The PDK used here is IHP SG13G2 with a modified .lib file: the timing, capacitance and power values were changed, while the .lef, .gds and wire RC files are unchanged. All results below are for the modified .lib, and differ from what the original PDK gives.

<file path="config.mk">
export PLATFORM = ihp-sg13g2
export DESIGN_NAME = mem_copy_engine
export DESIGN_NICKNAME = d
export VERILOG_FILES = /design/src/rtl/mem_copy_engine.sv
export SDC_FILE = /design/constraint.sdc
export NUM_CORES = 1
export LEC_CHECK = 0
export ABC_AREA = 1
export BUFFER_PORTS_ARGS = -buffer_cell sg13g2_buf_2
export CORE_ASPECT_RATIO = 0.5
export CORE_MARGIN = 22
export CORE_UTILIZATION = 40
export CTS_CLUSTER_SIZE = 6
export DETAILED_ROUTE_END_ITERATION = 7
export LIB_FILES = /design/modified/sg13g2_stdcell_typ_1p20V_25C.lib
export SYNTH_ARGS = -nofsm -noshare
export SYNTH_HDL_FRONTEND = slang
export SYNTH_SLANG_ARGS = --single-unit
</file>
<file path="constraint.sdc">
create_clock -name clk -period 3.1 [get_ports clk]
set_input_delay 0.775 -clock clk [delete_from_list [all_inputs] [get_ports clk]]
set_output_delay 0.775 -clock clk [all_outputs]
set_load 0.01 [all_outputs]
</file>
<file path="src/rtl/mem_copy_engine.sv">
// Block-copy master for the 16-bit data memory: reads a word, writes it, repeats; picks direction for overlaps.
// Optional running checksum of copied words when MEM_COPY_CHECKSUM_EN is defined.
module mem_copy_engine #(
    parameter int ADR_W     = 10,
    parameter int DATA_W    = 16,
    parameter int MEM_DEPTH = 1000
) (
    input  logic              clk,
    input  logic              rst,
    input  logic              start,
    input  logic [ADR_W-1:0]  src,
    input  logic [ADR_W-1:0]  dst,
    input  logic [ADR_W:0]    len,
    output logic              busy,
    output logic              done,
    output logic              err,
    output logic [ADR_W-1:0]  mem_adr,
    output logic [DATA_W-1:0] mem_data,
    output logic              mem_read,
    output logic              mem_write,
    input  logic [DATA_W-1:0] mem_out
`ifdef MEM_COPY_CHECKSUM_EN
    ,
    output logic [DATA_W-1:0] checksum
`endif
);

    // Handshake: start is a one-cycle request honoured only in IDLE; exactly one of done/err
    // pulses for each accepted request, and busy covers the memory-owning cycles in between.
    localparam int EXT_W = ADR_W + 2;

    typedef enum logic [2:0] {IDLE, READ, WRITE, DONE, ERR} state_t;

    state_t             state;
    logic [ADR_W-1:0]   cur_src;
    logic [ADR_W-1:0]   cur_dst;
    logic [ADR_W:0]     remaining;
    logic               descending;

    logic [EXT_W-1:0]   src_end;
    logic [EXT_W-1:0]   dst_end;
    logic               req_bad;
    logic               req_desc;
    logic [ADR_W-1:0]   first_src;
    logic [ADR_W-1:0]   first_dst;
    logic [ADR_W-1:0]   next_src;
    logic [ADR_W-1:0]   next_dst;

    // Extended-width sums so an oversized request cannot wrap into a legal-looking range.
    assign src_end   = EXT_W'(src) + EXT_W'(len);
    assign dst_end   = EXT_W'(dst) + EXT_W'(len);
    assign req_bad   = (src_end > EXT_W'(MEM_DEPTH)) || (dst_end > EXT_W'(MEM_DEPTH));
    assign req_desc  = (dst > src) && (EXT_W'(dst) < src_end);
    assign first_src = req_desc ? src + ADR_W'(len) - 1'b1 : src;
    assign first_dst = req_desc ? dst + ADR_W'(len) - 1'b1 : dst;
    assign next_src  = descending ? cur_src - 1'b1 : cur_src + 1'b1;
    assign next_dst  = descending ? cur_dst - 1'b1 : cur_dst + 1'b1;

    // mem_data doubles as the word buffer: it is loaded at the end of READ and held through WRITE.
    always_ff @(posedge clk or posedge rst) begin
        if (rst) begin
            state      <= IDLE;
            busy       <= 1'b0;
            done       <= 1'b0;
            err        <= 1'b0;
            mem_read   <= 1'b0;
            mem_write  <= 1'b0;
            mem_adr    <= '0;
            mem_data   <= '0;
            cur_src    <= '0;
            cur_dst    <= '0;
            remaining  <= '0;
            descending <= 1'b0;
`ifdef MEM_COPY_CHECKSUM_EN
            checksum   <= '0;
`endif
        end else begin
            done <= 1'b0;
            err  <= 1'b0;
            case (state)
                IDLE: begin
                    if (start) begin
`ifdef MEM_COPY_CHECKSUM_EN
                        checksum <= '0;
`endif
                        if (req_bad) begin
                            state <= ERR;
                            err   <= 1'b1;
                        end else if (len == '0) begin
                            state <= DONE;
                            done  <= 1'b1;
                        end else begin
                            state      <= READ;
                            busy       <= 1'b1;
                            mem_read   <= 1'b1;
                            mem_adr    <= first_src;
                            cur_src    <= first_src;
                            cur_dst    <= first_dst;
                            descending <= req_desc;
                            remaining  <= len;
                        end
                    end
                end
                READ: begin
                    state     <= WRITE;
                    mem_data  <= mem_out;
                    mem_read  <= 1'b0;
                    mem_write <= 1'b1;
                    mem_adr   <= cur_dst;
                end
                WRITE: begin
                    mem_write <= 1'b0;
                    remaining <= remaining - 1'b1;
                    cur_src   <= next_src;
                    cur_dst   <= next_dst;
`ifdef MEM_COPY_CHECKSUM_EN
                    checksum  <= checksum + mem_data;
`endif
                    if (remaining == (ADR_W+1)'(1)) begin
                        state <= DONE;
                        busy  <= 1'b0;
                        done  <= 1'b1;
                    end else begin
                        state    <= READ;
                        mem_read <= 1'b1;
                        mem_adr  <= next_src;
                    end
                end
                DONE:    state <= IDLE;
                ERR:     state <= IDLE;
                default: state <= IDLE;
            endcase
        end
    end

endmodule

</file>
<file path="ihp-sg13g2_excerpts/config.mk">
# From ihp-sg13g2/config.mk (excerpt)
# A value set with ?= is a default, which the design's own settings replace.
export DONT_USE_CELLS += \
sg13g2_lgcp_1 \
sg13g2_sighold \
sg13g2_slgcp_1 \
sg13g2_dfrbp_2
export CORE_MARGIN ?= 17.5
export PLACE_DENSITY ?= 0.65
export MIN_ROUTING_LAYER    ?= Metal2
export MAX_ROUTING_LAYER    ?= Metal5
</file>
<file path="ihp-sg13g2_excerpts/tech.lef">
# From ihp-sg13g2/lef/sg13g2_tech.lef (excerpt)
LAYER Metal1
  TYPE ROUTING ;
  DIRECTION HORIZONTAL ;
  PITCH 0.42 ;
  WIDTH 0.16 ;
END Metal1
LAYER Metal2
  TYPE ROUTING ;
  DIRECTION VERTICAL ;
  PITCH 0.48 ;
  WIDTH 0.20 ;
END Metal2
LAYER Metal3
  TYPE ROUTING ;
  DIRECTION HORIZONTAL ;
  PITCH 0.42 ;
  WIDTH 0.20 ;
END Metal3
LAYER Metal4
  TYPE ROUTING ;
  DIRECTION VERTICAL ;
  PITCH 0.48 ;
  WIDTH 0.20 ;
END Metal4
LAYER Metal5
  TYPE ROUTING ;
  DIRECTION HORIZONTAL ;
  PITCH 0.42 ;
  WIDTH 0.20 ;
END Metal5
# From ihp-sg13g2/lef/sg13g2_stdcell.lef (excerpt)
SITE CoreSite
  CLASS CORE ;
  SIZE 0.48 BY 3.78 ;
END CoreSite
</file>
<file path="ihp-sg13g2_excerpts/setRC.tcl">
# From ihp-sg13g2/setRC.tcl (excerpt)
# Resistance in kohm and capacitance in pF, per um of wire. Final timing uses extracted values instead.
set_layer_rc -layer Metal2 -resistance 2.53519E-03 -capacitance 1.69121E-04
set_layer_rc -layer Metal3 -resistance 1.54329E-03 -capacitance 1.82832E-04
set_layer_rc -layer Metal4 -resistance 6.31424E-04 -capacitance 1.66454E-04
set_layer_rc -layer Metal5 -resistance 6.84051E-04 -capacitance 8.57431E-05
set_wire_rc -signal -resistance 2.07259E-03 -capacitance 1.73072E-04
set_wire_rc -clock -resistance 2.48603E-03 -capacitance 1.44812E-04
</file>
<file path="ihp-sg13g2_excerpts/modified/cells.lib">
/* modified .lib: these are not the original PDK's values */
/* Excerpt of the modified library that the flow read. Cells: for some kinds of gate, the type with
   the most instances after synthesis of run 1. It also covers part of the worst setup path after
   synthesis of run 1. Some of that path's arcs have their delay table, with only the index points
   near the path's slews and loads. Of an arc's conditions, only those that set its delay on the
   path are kept. The other tables are samples, cut to their first index points. Everything else is
   left out. */
/* /design/modified/sg13g2_stdcell_typ_1p20V_25C.lib (modified) */
library (sg13g2_stdcell_typ_1p20V_25C) {
  delay_model : table_lookup;
  capacitive_load_unit (1,pf);
  leakage_power_unit : "1pW";
  time_unit : "1ns";
  voltage_unit : "1V";
  nom_voltage : 1.2;
  power_lut_template (POWER_7x7ds1) {
    variable_1 : input_transition_time;
    variable_2 : total_output_net_capacitance;
  }
  lu_table_template (TIMING_DELAY_7x7ds1) {
    variable_1 : input_net_transition;
    variable_2 : total_output_net_capacitance;
  }
  power_lut_template (passive_POWER_7x1ds1) {
    variable_1 : input_transition_time;
  }
  cell (sg13g2_a21oi_1) {
    area : 9.072;
    cell_leakage_power : 106.464;
    pin (Y) {
      direction : "output";
      function : "!((A1*A2)+B1)";
      internal_power () {
        related_pin : "B1";
        rise_power (POWER_7x7ds1) {
          index_1 ("0.0186, 0.0966");
          index_2 ("0.001, 0.0234, 0.039");
          values ( \
            "0.00321898, 0.00386123, 0.00380199", \
            "0.00313366, 0.00350401, 0.00357296" \
          );
        }
      }
    }
    pin (A1) {
      direction : "input";
      capacitance : 0.00262211;
      rise_capacitance : 0.00259775;
      fall_capacitance : 0.00264647;
    }
    pin (A2) {
      direction : "input";
      capacitance : 0.00265306;
      rise_capacitance : 0.00269336;
      fall_capacitance : 0.00261275;
    }
    pin (B1) {
      direction : "input";
      capacitance : 0.00250411;
      rise_capacitance : 0.00256546;
      fall_capacitance : 0.00244278;
    }
  }
  cell (sg13g2_a21oi_2) {
    area : 14.5152;
    pin (Y) {
      direction : "output";
      function : "!((A1*A2)+B1)";
      timing () {
        related_pin : "A1";
        timing_sense : negative_unate;
        timing_type : combinational;
        cell_rise (TIMING_DELAY_7x7ds1) {
          index_1 ("0.0186, 0.0966");
          index_2 ("0.001, 0.0468, 0.078");
          values ( \
            "0.0448237, 0.187446, 0.282452", \
            "0.0706628, 0.221438, 0.316927" \
          );
        }
      }
    }
    pin (A1) {
      direction : "input";
      capacitance : 0.00505734;
      rise_capacitance : 0.00500956;
      fall_capacitance : 0.00510513;
    }
    pin (A2) {
      direction : "input";
      capacitance : 0.00528984;
      rise_capacitance : 0.00536908;
      fall_capacitance : 0.0052106;
    }
    pin (B1) {
      direction : "input";
      capacitance : 0.0049069;
      rise_capacitance : 0.00503004;
      fall_capacitance : 0.00478375;
    }
  }
  cell (sg13g2_and2_1) {
    area : 9.072;
    cell_leakage_power : 104.584;
    pin (X) {
      direction : "output";
      function : "(A*B)";
      timing () {
        related_pin : "A";
        timing_sense : positive_unate;
        timing_type : combinational;
        cell_rise (TIMING_DELAY_7x7ds1) {
          index_1 ("0.0186, 0.0966, 0.174");
          index_2 ("0.001, 0.0234");
          values ( \
            "0.0709383, 0.144538", \
            "0.105381, 0.180022", \
            "0.127984, 0.203509" \
          );
        }
      }
    }
    pin (A) {
      direction : "input";
      capacitance : 0.00266969;
      rise_capacitance : 0.00267159;
      fall_capacitance : 0.00266778;
    }
    pin (B) {
      direction : "input";
      capacitance : 0.00266293;
      rise_capacitance : 0.00271897;
      fall_capacitance : 0.00260688;
    }
  }
  cell (sg13g2_buf_1) {
    area : 7.2576;
    cell_leakage_power : 134.587;
    pin (X) {
      direction : "output";
      function : "A";
    }
    pin (A) {
      direction : "input";
      capacitance : 0.00217285;
      rise_capacitance : 0.00220102;
      fall_capacitance : 0.00214469;
    }
  }
  cell (sg13g2_buf_16) {
    area : 45.36;
    pin (X) {
      direction : "output";
      function : "A";
      timing () {
        related_pin : "A";
        timing_sense : positive_unate;
        timing_type : combinational;
        cell_fall (TIMING_DELAY_7x7ds1) {
          index_1 ("0.0186, 0.0966");
          index_2 ("0.001, 0.3744");
          values ( \
            "0.0833222, 0.171019", \
            "0.132207, 0.221612" \
          );
        }
      }
    }
    pin (A) {
      direction : "input";
      capacitance : 0.0163679;
      rise_capacitance : 0.0166424;
      fall_capacitance : 0.0160934;
    }
  }
  cell (sg13g2_buf_8) {
    area : 23.5872;
    pin (X) {
      direction : "output";
      function : "A";
      timing () {
        related_pin : "A";
        timing_sense : positive_unate;
        timing_type : combinational;
        cell_fall (TIMING_DELAY_7x7ds1) {
          index_1 ("0.0186, 0.0966");
          index_2 ("0.001, 0.1872");
          values ( \
            "0.0832139, 0.169731", \
            "0.132261, 0.220375" \
          );
        }
      }
    }
    pin (A) {
      direction : "input";
      capacitance : 0.00822315;
      rise_capacitance : 0.0083605;
      fall_capacitance : 0.00808581;
    }
  }
  cell (sg13g2_dfrbpq_1) {
    area : 48.9888;
    cell_leakage_power : 622.83;
    pin (Q) {
      direction : "output";
      function : "IQ";
      timing () {
        related_pin : "CLK";
        timing_sense : non_unate;
        timing_type : rising_edge;
        cell_rise (TIMING_DELAY_7x7ds1) {
          index_1 ("0.0186, 0.0966");
          index_2 ("0.001, 0.0234, 0.039");
          values ( \
            "0.131302, 0.186107, 0.222492", \
            "0.162862, 0.21815, 0.254633" \
          );
        }
      }
    }
    pin (CLK) {
      direction : "input";
      capacitance : 0.00235423;
      rise_capacitance : 0.00252395;
      fall_capacitance : 0.00215622;
      internal_power () {
        rise_power (passive_POWER_7x1ds1) {
          index_1 ("0.0186, 0.0966");
          values ( \
            "0.0169016, 0.0163106" \
          );
        }
      }
    }
    pin (D) {
      direction : "input";
      capacitance : 0.00120668;
      rise_capacitance : 0.0011981;
      fall_capacitance : 0.00121526;
    }
    pin (RESET_B) {
      direction : "input";
      capacitance : 0.00432366;
      rise_capacitance : 0.0043321;
      fall_capacitance : 0.00431662;
    }
    ff (IQ,IQN) {
      clear : "RESET_B'";
      clocked_on : "CLK";
      next_state : "D";
    }
  }
  cell (sg13g2_inv_1) {
    area : 5.4432;
    cell_leakage_power : 59.223;
    pin (Y) {
      direction : "output";
      function : "!(A)";
    }
    pin (A) {
      direction : "input";
      capacitance : 0.00321154;
      rise_capacitance : 0.0032695;
      fall_capacitance : 0.0031536;
    }
  }
  cell (sg13g2_inv_2) {
    area : 7.2576;
    pin (Y) {
      direction : "output";
      function : "!(A)";
      timing () {
        related_pin : "A";
        timing_sense : negative_unate;
        timing_type : combinational;
        cell_fall (TIMING_DELAY_7x7ds1) {
          index_1 ("0.0186, 0.0966");
          index_2 ("0.001, 0.0468, 0.078");
          values ( \
            "0.0211094, 0.0874336, 0.12951", \
            "0.0417461, 0.143044, 0.189149" \
          );
        }
      }
    }
    pin (A) {
      direction : "input";
      capacitance : 0.00635587;
      rise_capacitance : 0.00646957;
      fall_capacitance : 0.00624215;
    }
  }
  cell (sg13g2_mux2_1) {
    area : 18.144;
    cell_leakage_power : 231.559;
    pin (X) {
      direction : "output";
      function : "(!S*A0)+(S*A1)";
      timing () {
        related_pin : "A0";
        timing_sense : positive_unate;
        timing_type : combinational;
        cell_rise (TIMING_DELAY_7x7ds1) {
          index_1 ("0.0186, 0.0966");
          index_2 ("0.001, 0.0234, 0.039");
          values ( \
            "0.107312, 0.203237, 0.263532", \
            "0.155551, 0.251927, 0.312353" \
          );
        }
      }
    }
    pin (A0) {
      direction : "input";
      capacitance : 0.00305861;
      rise_capacitance : 0.00310531;
      fall_capacitance : 0.00301189;
    }
    pin (A1) {
      direction : "input";
      capacitance : 0.00317307;
      rise_capacitance : 0.00321959;
      fall_capacitance : 0.00312655;
    }
    pin (S) {
      direction : "input";
      capacitance : 0.00555534;
      rise_capacitance : 0.00560625;
      fall_capacitance : 0.00550443;
    }
  }
  cell (sg13g2_nand2_1) {
    area : 7.2576;
    cell_leakage_power : 51.1847;
    pin (Y) {
      direction : "output";
      function : "!(A*B)";
      timing () {
        related_pin : "A";
        timing_sense : negative_unate;
        timing_type : combinational;
        cell_rise (TIMING_DELAY_7x7ds1) {
          index_1 ("0.0186, 0.0966, 0.174");
          index_2 ("0.001, 0.0234, 0.039");
          values ( \
            "0.0343042, 0.131159, 0.196445", \
            "0.0659955, 0.195565, 0.263179", \
            "0.0818107, 0.246595, 0.322285" \
          );
        }
      }
    }
    pin (A) {
      direction : "input";
      capacitance : 0.00323224;
      rise_capacitance : 0.00327896;
      fall_capacitance : 0.00318553;
    }
    pin (B) {
      direction : "input";
      capacitance : 0.00333549;
      rise_capacitance : 0.00346755;
      fall_capacitance : 0.00320342;
    }
  }
  cell (sg13g2_nor2_1) {
    area : 7.2576;
    cell_leakage_power : 110.288;
    pin (Y) {
      direction : "output";
      function : "!(A+B)";
      internal_power () {
        related_pin : "B";
        rise_power (POWER_7x7ds1) {
          index_1 ("0.0186, 0.0966");
          index_2 ("0.001, 0.0234");
          values ( \
            "0.00410083, 0.00486785", \
            "0.00394768, 0.00440284" \
          );
        }
      }
    }
    pin (A) {
      direction : "input";
      capacitance : 0.00352719;
      rise_capacitance : 0.00349413;
      fall_capacitance : 0.00356025;
    }
    pin (B) {
      direction : "input";
      capacitance : 0.00338611;
      rise_capacitance : 0.00347161;
      fall_capacitance : 0.00330059;
    }
  }
  cell (sg13g2_nor2b_2) {
    area : 12.7008;
    pin (Y) {
      direction : "output";
      function : "!(A+!B_N)";
      timing () {
        related_pin : "A";
        timing_sense : negative_unate;
        timing_type : combinational;
        cell_fall (TIMING_DELAY_7x7ds1) {
          index_1 ("0.0186, 0.0966, 0.174");
          index_2 ("0.001, 0.0468, 0.078");
          values ( \
            "0.0212553, 0.0807846, 0.119028", \
            "0.0416532, 0.129757, 0.171112", \
            "0.0523866, 0.166584, 0.214913" \
          );
        }
      }
    }
    pin (A) {
      direction : "input";
      capacitance : 0.00657911;
      rise_capacitance : 0.00676046;
      fall_capacitance : 0.00639778;
    }
    pin (B_N) {
      direction : "input";
      capacitance : 0.00310935;
      rise_capacitance : 0.00316102;
      fall_capacitance : 0.00305767;
    }
  }
  cell (sg13g2_o21ai_1) {
    area : 9.072;
    cell_leakage_power : 102.578;
    pin (Y) {
      direction : "output";
      function : "!((A1+A2)*B1)";
      timing () {
        related_pin : "A1";
        timing_sense : negative_unate;
        timing_type : combinational;
        cell_rise (TIMING_DELAY_7x7ds1) {
          index_1 ("0.0186, 0.0966, 0.174");
          index_2 ("0.001, 0.0234");
          values ( \
            "0.0768677, 0.257171", \
            "0.109651, 0.294437", \
            "0.130967, 0.32633" \
          );
        }
      }
    }
    pin (A1) {
      direction : "input";
      capacitance : 0.00330412;
      rise_capacitance : 0.0033949;
      fall_capacitance : 0.00321334;
    }
    pin (A2) {
      direction : "input";
      capacitance : 0.00327379;
      rise_capacitance : 0.00345699;
      fall_capacitance : 0.00309059;
    }
    pin (B1) {
      direction : "input";
      capacitance : 0.00314544;
      rise_capacitance : 0.00323363;
      fall_capacitance : 0.00305725;
    }
  }
  cell (sg13g2_or3_1) {
    area : 12.7008;
    cell_leakage_power : 76.8115;
    pin (X) {
      direction : "output";
      function : "(A+B+C)";
      timing () {
        related_pin : "A";
        timing_sense : positive_unate;
        timing_type : combinational;
        cell_rise (TIMING_DELAY_7x7ds1) {
          index_1 ("0.0186, 0.0966");
          index_2 ("0.001, 0.0234, 0.039");
          values ( \
            "0.0865056, 0.177144, 0.235715", \
            "0.141292, 0.232459, 0.290977" \
          );
        }
      }
    }
    pin (A) {
      direction : "input";
      capacitance : 0.00262017;
      rise_capacitance : 0.00263086;
      fall_capacitance : 0.0026095;
    }
    pin (B) {
      direction : "input";
      capacitance : 0.00255291;
      rise_capacitance : 0.00259002;
      fall_capacitance : 0.00251579;
    }
    pin (C) {
      direction : "input";
      capacitance : 0.00242711;
      rise_capacitance : 0.00252438;
      fall_capacitance : 0.00232985;
    }
  }
  cell (sg13g2_xnor2_1) {
    area : 14.5152;
    cell_leakage_power : 233.72;
    pin (Y) {
      direction : "output";
      function : "!(A^B)";
    }
    pin (A) {
      direction : "input";
      capacitance : 0.00556557;
      rise_capacitance : 0.00559843;
      fall_capacitance : 0.00553271;
    }
    pin (B) {
      direction : "input";
      capacitance : 0.00503743;
      rise_capacitance : 0.00505851;
      fall_capacitance : 0.00501634;
    }
  }
  cell (sg13g2_xor2_1) {
    area : 14.5152;
    pin (X) {
      direction : "output";
      function : "(A^B)";
      timing () {
        related_pin : "A";
        timing_sense : positive_unate;
        timing_type : combinational;
        when : "!B";
        cell_fall (TIMING_DELAY_7x7ds1) {
          index_1 ("0.0186, 0.0966");
          index_2 ("0.001, 0.0234");
          values ( \
            "0.0990523, 0.168585", \
            "0.131738, 0.202416" \
          );
        }
      }
    }
    pin (A) {
      direction : "input";
      capacitance : 0.00568782;
      rise_capacitance : 0.00575551;
      fall_capacitance : 0.00562011;
    }
    pin (B) {
      direction : "input";
      capacitance : 0.00508425;
      rise_capacitance : 0.0051646;
      fall_capacitance : 0.00500391;
    }
  }
}
</file>
Results with the modified .lib:
* Use of the excerpt's cells after synthesis of run 1 *
instances and area
  cell type         count  total area (µm²)
  nor2_1            170    1233.8
  inv_1             139    756.6
  a21oi_1           90     816.5
  dfrbpq_1          66     3233.3
  nand2_1           53     384.7
  xnor2_1           45     653.2
  nor2b_2           27     342.9
  a21oi_2           25     362.9
  o21ai_1           19     172.4
  buf_1             18     130.6
  mux2_1            16     290.3
  inv_2             15     108.9
  xor2_1            14     203.2
  and2_1            14     127.0
  buf_8             10     235.9
  buf_16            4      181.4
  or3_1             1      12.7
  other types (17)  206    2169.7
  total             932    11415.9

* Cell delays on the worst setup path before layout of run 1 *
No wires, ideal clock.

launch
  path kind = input to register
  arrival at the input port = 0.7750 ns

arcs
  cell type  arc     edge in and out  input transition (ns)  output load (pF)  cell delay (ns)
  buf_8      A->X    fall->fall       0.0000                 0.0214            0.0810
  xor2_1     A->X    fall->fall       0.0304                 0.0169            0.1535
  nor2b_2    B_N->Y  fall->fall       0.1315                 0.0064            0.1327
  nor2b_2    A->Y    fall->rise       0.0328                 0.0118            0.0713
  nor2b_2    A->Y    rise->fall       0.0724                 0.0064            0.0447
  nor2b_2    A->Y    fall->rise       0.0309                 0.0118            0.0707
  nor2b_2    A->Y    rise->fall       0.0721                 0.0096            0.0500
  nor3_2     C->Y    fall->rise       0.0361                 0.0102            0.0991
  nor2b_2    A->Y    rise->fall       0.1091                 0.0084            0.0583
  a21oi_2    A1->Y   fall->rise       0.0394                 0.0118            0.0859
  nor2b_2    A->Y    rise->fall       0.0818                 0.0096            0.0533
  nor3_2     C->Y    fall->rise       0.0363                 0.0134            0.1146
  nor2b_2    A->Y    rise->fall       0.1295                 0.0115            0.0690
  a21oi_2    A1->Y   fall->rise       0.0480                 0.0065            0.0720
  inv_2      A->Y    rise->fall       0.0582                 0.0091            0.0465
  nor3_2     B->Y    fall->rise       0.0327                 0.0083            0.1079
  a21oi_2    A1->Y   rise->fall       0.0963                 0.0081            0.0850
  buf_8      A->X    fall->fall       0.0586                 0.0249            0.1195
  nor2_2     B->Y    fall->rise       0.0346                 0.0166            0.0899
  buf_16     A->X    rise->rise       0.1026                 0.0776            0.1465
  inv_16     A->Y    rise->fall       0.0482                 0.0630            0.0442
  buf_16     A->X    fall->fall       0.0298                 0.0587            0.1039
  a21oi_2    A1->Y   fall->rise       0.0359                 0.0032            0.0574
  nor2b_2    B_N->Y  rise->rise       0.0508                 0.0065            0.1171
  inv_2      A->Y    rise->fall       0.0555                 0.0012            0.0313

at the end point
  arrival time = 2.8801 ns
  data required time = 3.0016 ns
  path slack = 0.1215 ns

Results with the modified .lib:
==> results of run 1 <==
what timing repair did:
action                                  CTS  global route
resized for setup                         0             4
setup buffers                             0             7
endpoints found under the setup margin    0            19
how the worst max path moves through the flow:
stage | from | to | slack [ns] | depth (start not counted)
floorplan | src[2] | cur_src[9] | 0.12 | 25
global placement | len[1] | mem_adr[8] | -0.18 | 22
detailed placement | len[1] | remaining[0] | -0.21 | 24
CTS | len[1] | remaining[0] | 0.23 | 24
global route | len[1] | cur_src[9] | -0.007 | 24
finish | len[1] | cur_src[9] | 0.21 | 26
per-stage QoR:
stage            util  hold slack [ns]
3_3_place_gp   0.4477           0.2615
2_1_floorplan       -           0.2719
3_5_place_dp   0.4477           0.2606
6_report       0.4819           0.2707
5_1_grt        0.4819           0.2773
4_1_cts        0.4791           0.2712
layer usage:
metal   track usage  vias to the layer above
Metal2       0.1724                     2737
Metal1            -                     3342
Metal3       0.1246                       94
Metal4            0                        2
Metal5            0                        -
worst register-to-register path, delay by kind of cell, from the launching register on:
family                 cells  stage delay [ns]
AND/OR/NAND/NOR           12             1.27
flip-flops                 1             0.21
AO/OA/AOI/OAI              3             0.47
buffers and inverters      3             0.39
power by group through the flow:
| stage | Combinational (mW) | Sequential [mW] | Clock (mW) |
|---|---|---|---|
| finish | 2.40 | 2.66 | 1.90 |
| global route | 2.61 | 2.69 | 1.97 |
| CTS | 2.38 | 2.66 | 1.92 |
| detailed placement | 2.37 | 2.68 | 0 |
| global placement | 2.33 | 2.67 | 0 |
| floorplan | 1.87 | 2.66 | 0 |
cells by family (layout without fill, tap and decap cells):
logic type	after synthesis	after routing	synth area share
buf+inv	197	398	0.1372
flops	66	66	0.2832
compound gates	147	147	0.1316
simple gates	447	447	0.3476
mux	16	16	0.02543
xor+xnor	59	59	0.07502
sequential cells by signal, indices dropped and copies added (netlist names):
register	cells
state	3
busy	1
done	1
remaining	11
mem_read	1
cur_dst	10
mem_data	16
cur_src	10
mem_write	1
descending	1
mem_adr	10
err	1
cell usage in the layout, fill, tap and decap left out, types with 3 or more instances in the layout:
cell type | synthesis | final
xor2_1 | 14 | 14
a22oi_1 | 9 | 9
a21o_1 | 3 | 3
nand3_1 | 6 | 6
inv_2 | 15 | 15
nor3_2 | 5 | 5
and2_1 | 14 | 14
inv_1 | 139 | 139
mux2_1 | 16 | 16
buf_4 | 5 | 7
nor3_1 | 57 | 57
dfrbpq_1 | 66 | 66
nand2_2 | 4 | 4
nand2_1 | 53 | 53
buf_8 | 10 | 6
a21oi_1 | 90 | 90
o21ai_1 | 19 | 19
nor2_2 | 44 | 44
nor2b_1 | 32 | 32
buf_16 | 4 | 16
nand2b_2 | 12 | 13
nor2b_2 | 27 | 27
buf_2 | 5 | 106
xnor2_1 | 45 | 45
nor4_1 | 7 | 7
nand2b_1 | 11 | 10
a21oi_2 | 25 | 25
buf_1 | 18 | 108
nor2_1 | 170 | 170
cell type report:
class | count | area (um^2)
Clock buffer | 31 | 876.4
Fill cell | 1757 | 14480
Inverter | 155 | 899.9
Multi-Input combinational cell | 669 | 6623
Sequential cell | 66 | 3233
Timing Repair Buffer | 212 | 1838
synth_stat cells, types with 14 or more instances:
cell | instances | area [um^2]
xnor2_1 | 45 | 653.2
inv_2 | 15 | 108.9
nor2_2 | 44 | 479.0
buf_1 | 18 | 130.6
and2_1 | 14 | 127.0
xor2_1 | 14 | 203.2
nor3_1 | 57 | 517.1
nor2b_1 | 32 | 290.3
a21oi_2 | 25 | 362.9
o21ai_1 | 19 | 172.4
dfrbpq_1 | 66 | 3233
mux2_1 | 16 | 290.3
inv_1 | 139 | 756.6
nand2_1 | 53 | 384.7
a21oi_1 | 90 | 816.5
nor2_1 | 170 | 1234
nor2b_2 | 27 | 342.9
==> results.yml, run 1 <==
clock_tree:
  tritoncts: "built"
  clk_pin_slew_ns: 0.04
  clkSinkCount: 66
  cts_hold_buf: 0
  root_buffer: "buf_8"
  cts_max_path_buffers: 2
  htree_levels: 4
  cts_buffers: 17
  clk_latency_ns: 0.40
power_and_ir_drop:
  pwr-share-clk: 0.273
  p_total_mw: 6.967
  netSwitchingPower_mw: 1.476
  switching_share: 0.2118
  internal_power_mw: 5.491
  p_leak_nw: 813.8
  cellPowerDensity_nw_per_um2: 517.2
  irDropWorstVdd_uv: 11090
  seqPwrFrac: 0.382
  comb_power_share: 0.345
sta:
  hold_viol: 0
  setup_tns_ns: 0
  fmax_mhz: 346.1
  relSlewSlack: 0.8653
  setup_viol: 0
  drv_fanout: 1
  fin_skew_ns: 0.003926
  setup_slack_ns: 0.2107
  grt_setup_unrepaired: "true"
  fin_crit_sh: 0.9320
  fin_crit_ns: 2.889
  tightestPinTransition_ns: 0.3377
  drv_slew: 0
final_layout:
  finalNonFillerCells: 1133
  nets: 1171
  syn_to_final_growth_pct: 17.99
  antennaDiodeCount: 0
  fin_area_um2: 13470
  drive_gt1_frac: 0.2374
setup_path:
  critPathSlowestCell: "a21oi_1"
  crit_type: "in2reg"
  crit_required_ns: 3.40
  slowest_delay_ns: 0.23
  arrival_ns: 3.19
  start_kind: "input port"
  ff2ff_path_depth: 18
  cp_common_cell: "nor2b_2"
  cp_max_fo: 7
  reg2reg_to: "cur_dst[8]"
  rr_startpoint: "descending"
  cpLargestDelayFamily: "simple AND/OR/NAND/NOR gates"
  endpoint_kind: "flip-flop"
  reg2reg_slack_ns: 0.65
  critPathBufInv: 7
yosys:
  ys_ff_latch: 66
  synthFlopType: "dfrbpq_1"
  ys_seq_area_frac: 0.2832
  synth_cells: 932
  yosysWarnings: 1
  synth_nets: 982
  syn_area_um2: 11420
  synth_cell_types: 34
  avgSynthCellArea_um2: 12.25
floorplan:
  std_cell_rows: 31
  core_um2: 27950
  io_pins: 81
  dieHeight_um: 163.5
  die_area_um2: 46250
  nWellTaps: 0
  die_w_um: 282.9
  initial_core_util: 0.4084
detailed_routing:
  wl_metal2_um: 12540
  route.metal3.wl_um: 11660
  ant_nets: 0
  wl_per_cell_um: 21.78
  top_layer: "Metal5"
  viasPerCell: 5.450
  metal4_length_um: 473
  dr.pass1.iters: 4
  vias: 6175
  drcViolationCount: 0
  routed_wl_um: 24670
  drt_iter0_drc: 238
run_status:
  violations: "fanout limit"
  status: "finished, violations left"
flow_run:
  cap_violations: 0
min_path:
  holdPathStages: 2
  worstHoldStart: "mem_read"
  holdPathEnd: "mem_read"
  hold_path_class: "reg2reg"
placed_design:
  dp_slack_ns: -0.2056
  place_inst: 1095
  portBuffers: 80
  hpwl_um: 20730
  dpl_cell_area_um2: 12520
  gp_congestion: 0.5000
global_routing:
  antenna_found_initial: 0
  grt_pass1_wl_um: 39730
  grt_pass1_vias: 6431
  grt_usage: 0.07287
  grt_max_degree: 17
  gr-total-overflow: 0
Power figures use the tool's default switching activity.
==> inputs of run 2 (changes only) <==
--- a/config.mk
+++ b/config.mk
@@ -7,12 +7,16 @@
 export LEC_CHECK = 0
 export ABC_AREA = 1
 export BUFFER_PORTS_ARGS = -buffer_cell sg13g2_buf_2
+export CELL_PAD_IN_SITES_DETAIL_PLACEMENT = 1
+export CELL_PAD_IN_SITES_GLOBAL_PLACEMENT = 1
 export CORE_ASPECT_RATIO = 0.5
 export CORE_MARGIN = 22
 export CORE_UTILIZATION = 40
+export CTS_CLUSTER_DIAMETER = 50
 export CTS_CLUSTER_SIZE = 6
 export DETAILED_ROUTE_END_ITERATION = 7
 export LIB_FILES = /design/modified/sg13g2_stdcell_typ_1p20V_25C.lib
+export PLACE_DENSITY_LB_ADDON = 0.1
 export SYNTH_ARGS = -nofsm -noshare
 export SYNTH_HDL_FRONTEND = slang
 export SYNTH_SLANG_ARGS = --single-unit
==> constraint.sdc (replaced) <==
create_clock -name clk -period 2.94 [get_ports clk]
set_input_delay 0.735 -clock clk [delete_from_list [all_inputs] [get_ports clk]]
set_output_delay 0.735 -clock clk [all_outputs]
set_load 0.01 [all_outputs]
Results with the modified .lib:
==> results.yml, run 2 (synthesis results as in run 1) <==
global_routing:
  grt_pass1_vias: 6889
  grt_usage: 0.08222
  gr-total-overflow: 0
  grt_max_degree: 17
  antenna_found_initial: 0
  grt_pass1_wl_um: 44790
clock_tree:
  htree_levels: 4
  root_buffer: "buf_8"
  clkSinkCount: 66
  cts_buffers: 17
  clk_pin_slew_ns: 0.04
  cts_max_path_buffers: 2
  clk_latency_ns: 0.40
  cts_hold_buf: 0
  tritoncts: "built"
sta:
  setup_viol: 0
  fmax_mhz: 361.4
  relSlewSlack: 0.8515
  setup_tns_ns: 0
  hold_viol: 0
  fin_crit_sh: 0.9411
  fin_crit_ns: 2.767
  tightestPinTransition_ns: 0.3722
  drv_fanout: 1
  drv_slew: 0
  setup_slack_ns: 0.1733
  grt_setup_unrepaired: "true"
  fin_skew_ns: 0.006830
floorplan:
  dieHeight_um: 163.5
  die_area_um2: 46250
  initial_core_util: 0.4084
  core_um2: 27950
  nWellTaps: 0
  die_w_um: 282.9
  io_pins: 81
  std_cell_rows: 31
final_layout:
  antennaDiodeCount: 0
  drive_gt1_frac: 0.2596
  largest_reg_flops: 16
  top_register: "mem_data"
  syn_to_final_growth_pct: 23.73
  mostFrequentLayoutCells: "nor2_1, inv_1, buf_1, buf_2, a21oi_1"
  layout_commonest_cell: "nor2_1"
  top_regs: "mem_data x16, remaining x11"
  nets: 1213
setup_path:
  reg2reg_to: "cur_dst[8]"
  crit_type: "in2reg"
  crit_path_end: "mem_adr[8]"
  startpoint: "len[1]"
  start_kind: "input port"
  arrival_ns: 3.06
  endpoint_kind: "flip-flop"
  ff2ff_path_depth: 18
  reg2reg_slack_ns: 0.37
  cp_max_fo: 7
  crit_required_ns: 3.23
  rr_startpoint: "descending"
detailed_routing:
  ant_nets: 0
  drcViolationCount: 0
  route.metal3.wl_um: 14010
  drt_iter0_drc: 174
  wl_per_cell_um: 24.41
  metal4_length_um: 219
  viasPerCell: 5.397
  wl_metal2_um: 14460
  dr.pass1.iters: 4
  routed_wl_um: 28680
  top_layer: "Metal4"
  vias: 6342
placed_design:
  dp_slack_ns: -0.4076
  portBuffers: 80
  hpwl_um: 24100
  gp_congestion: 0.5289
min_path:
  hold_path_class: "reg2reg"
  worstHoldStart: "mem_read"
run_status:
  status: "finished, violations left"
  violations: "fanout limit"
power_and_ir_drop:
  p_leak_nw: 707.6
  irDropWorstVdd_uv: 8605
  cellPowerDensity_nw_per_um2: 535.5
flow_run:
  cap_violations: 0
run 2: cell types whose count changed in the layout (fill, tap and decap cells not counted), moves of 3 or more:
cell	delta
nor3_2	+3
buf_8	+10
nor3_1	-3
nand2_2	+3
buf_2	+3
nor2_1	-3
a21oi_2	+10
a21oi_1	-10
nand2_1	-3
nor2_2	+3
buf_1	+28
run 2: area by class of cell:
class | instances | area (um^2)
clock buffer | 31 | 876.4
fill | 2134 | 13830
inverter | 155 | 905.4
multi-input combinational | 669 | 6730
sequential | 66 | 3233
timing repair buffer | 254 | 2380
run 2: report_power, final:
part	internal [mW]	total, mW	switching, mW
Sequential	2.63	2.81	0.184
Combinational	1.61	2.73	1.13
Clock	1.69	2.02	0.332
run 2: repair_timing:
action,4_1_cts,5_1_grt
gates resized for setup,2,45
endpoints found under the setup margin,13,38
setup buffers,1,9
pin swaps,1,21
gates cloned,0,0
run 2: worst min-delay path by stage:
stage                               to  slack [ns]  depth (start not counted)
final                         mem_read        0.27                          2
after global routing          mem_read        0.28                          2
after CTS                     mem_read        0.27                          2
after detailed placement      mem_read        0.26                          2
after global placement        mem_read        0.26                          2
after floorplan           remaining[4]        0.27                          2
run 2: layer usage:
| metal | track usage | up-vias |
|---|---|---|
| Metal5 | 0 | - |
| Metal3 | 0.1436 | 45 |
| Metal2 | 0.1900 | 2876 |
| Metal4 | 0.0004794 | 0 |
| Metal1 | - | 3421 |
run 2: stage by stage:
step                      cell area [um^2]  utilization  cells  power [mW]  hold WS (ns)
final                                14130       0.5053   1175       7.564        0.2680
after global routing                 14130       0.5053   1175       7.898        0.2839
after CTS                            13790       0.4933   1166       7.515        0.2707
after detailed placement             12880       0.4606   1134       5.456        0.2600
after global placement               12880       0.4606   1134       5.378        0.2598
after floorplan                      11420            -    932       4.784        0.2719
run 2: worst max-delay path, cell delays in order:
cell and delay, ns:
buf_16 0.08, nor2_2 0.08, inv_2 0.04, a21oi_2 0.09, nor2b_2 0.05, nor2b_2 0.08, nor2b_2 0.05, nor2b_2 0.07
nor2b_2 0.05, nor3_2 0.14, nor2b_2 0.07, a21oi_2 0.10, xnor2_1 0.16, buf_2 0.16, nand2_2 0.07, a21oi_2 0.09
nor2_2 0.04, nor2b_2 0.08, nand2_2 0.09, a21oi_2 0.20, buf_8 0.18, nor2_2 0.04, nor2_2 0.14, a21oi_2 0.10
nor2b_2 0.06
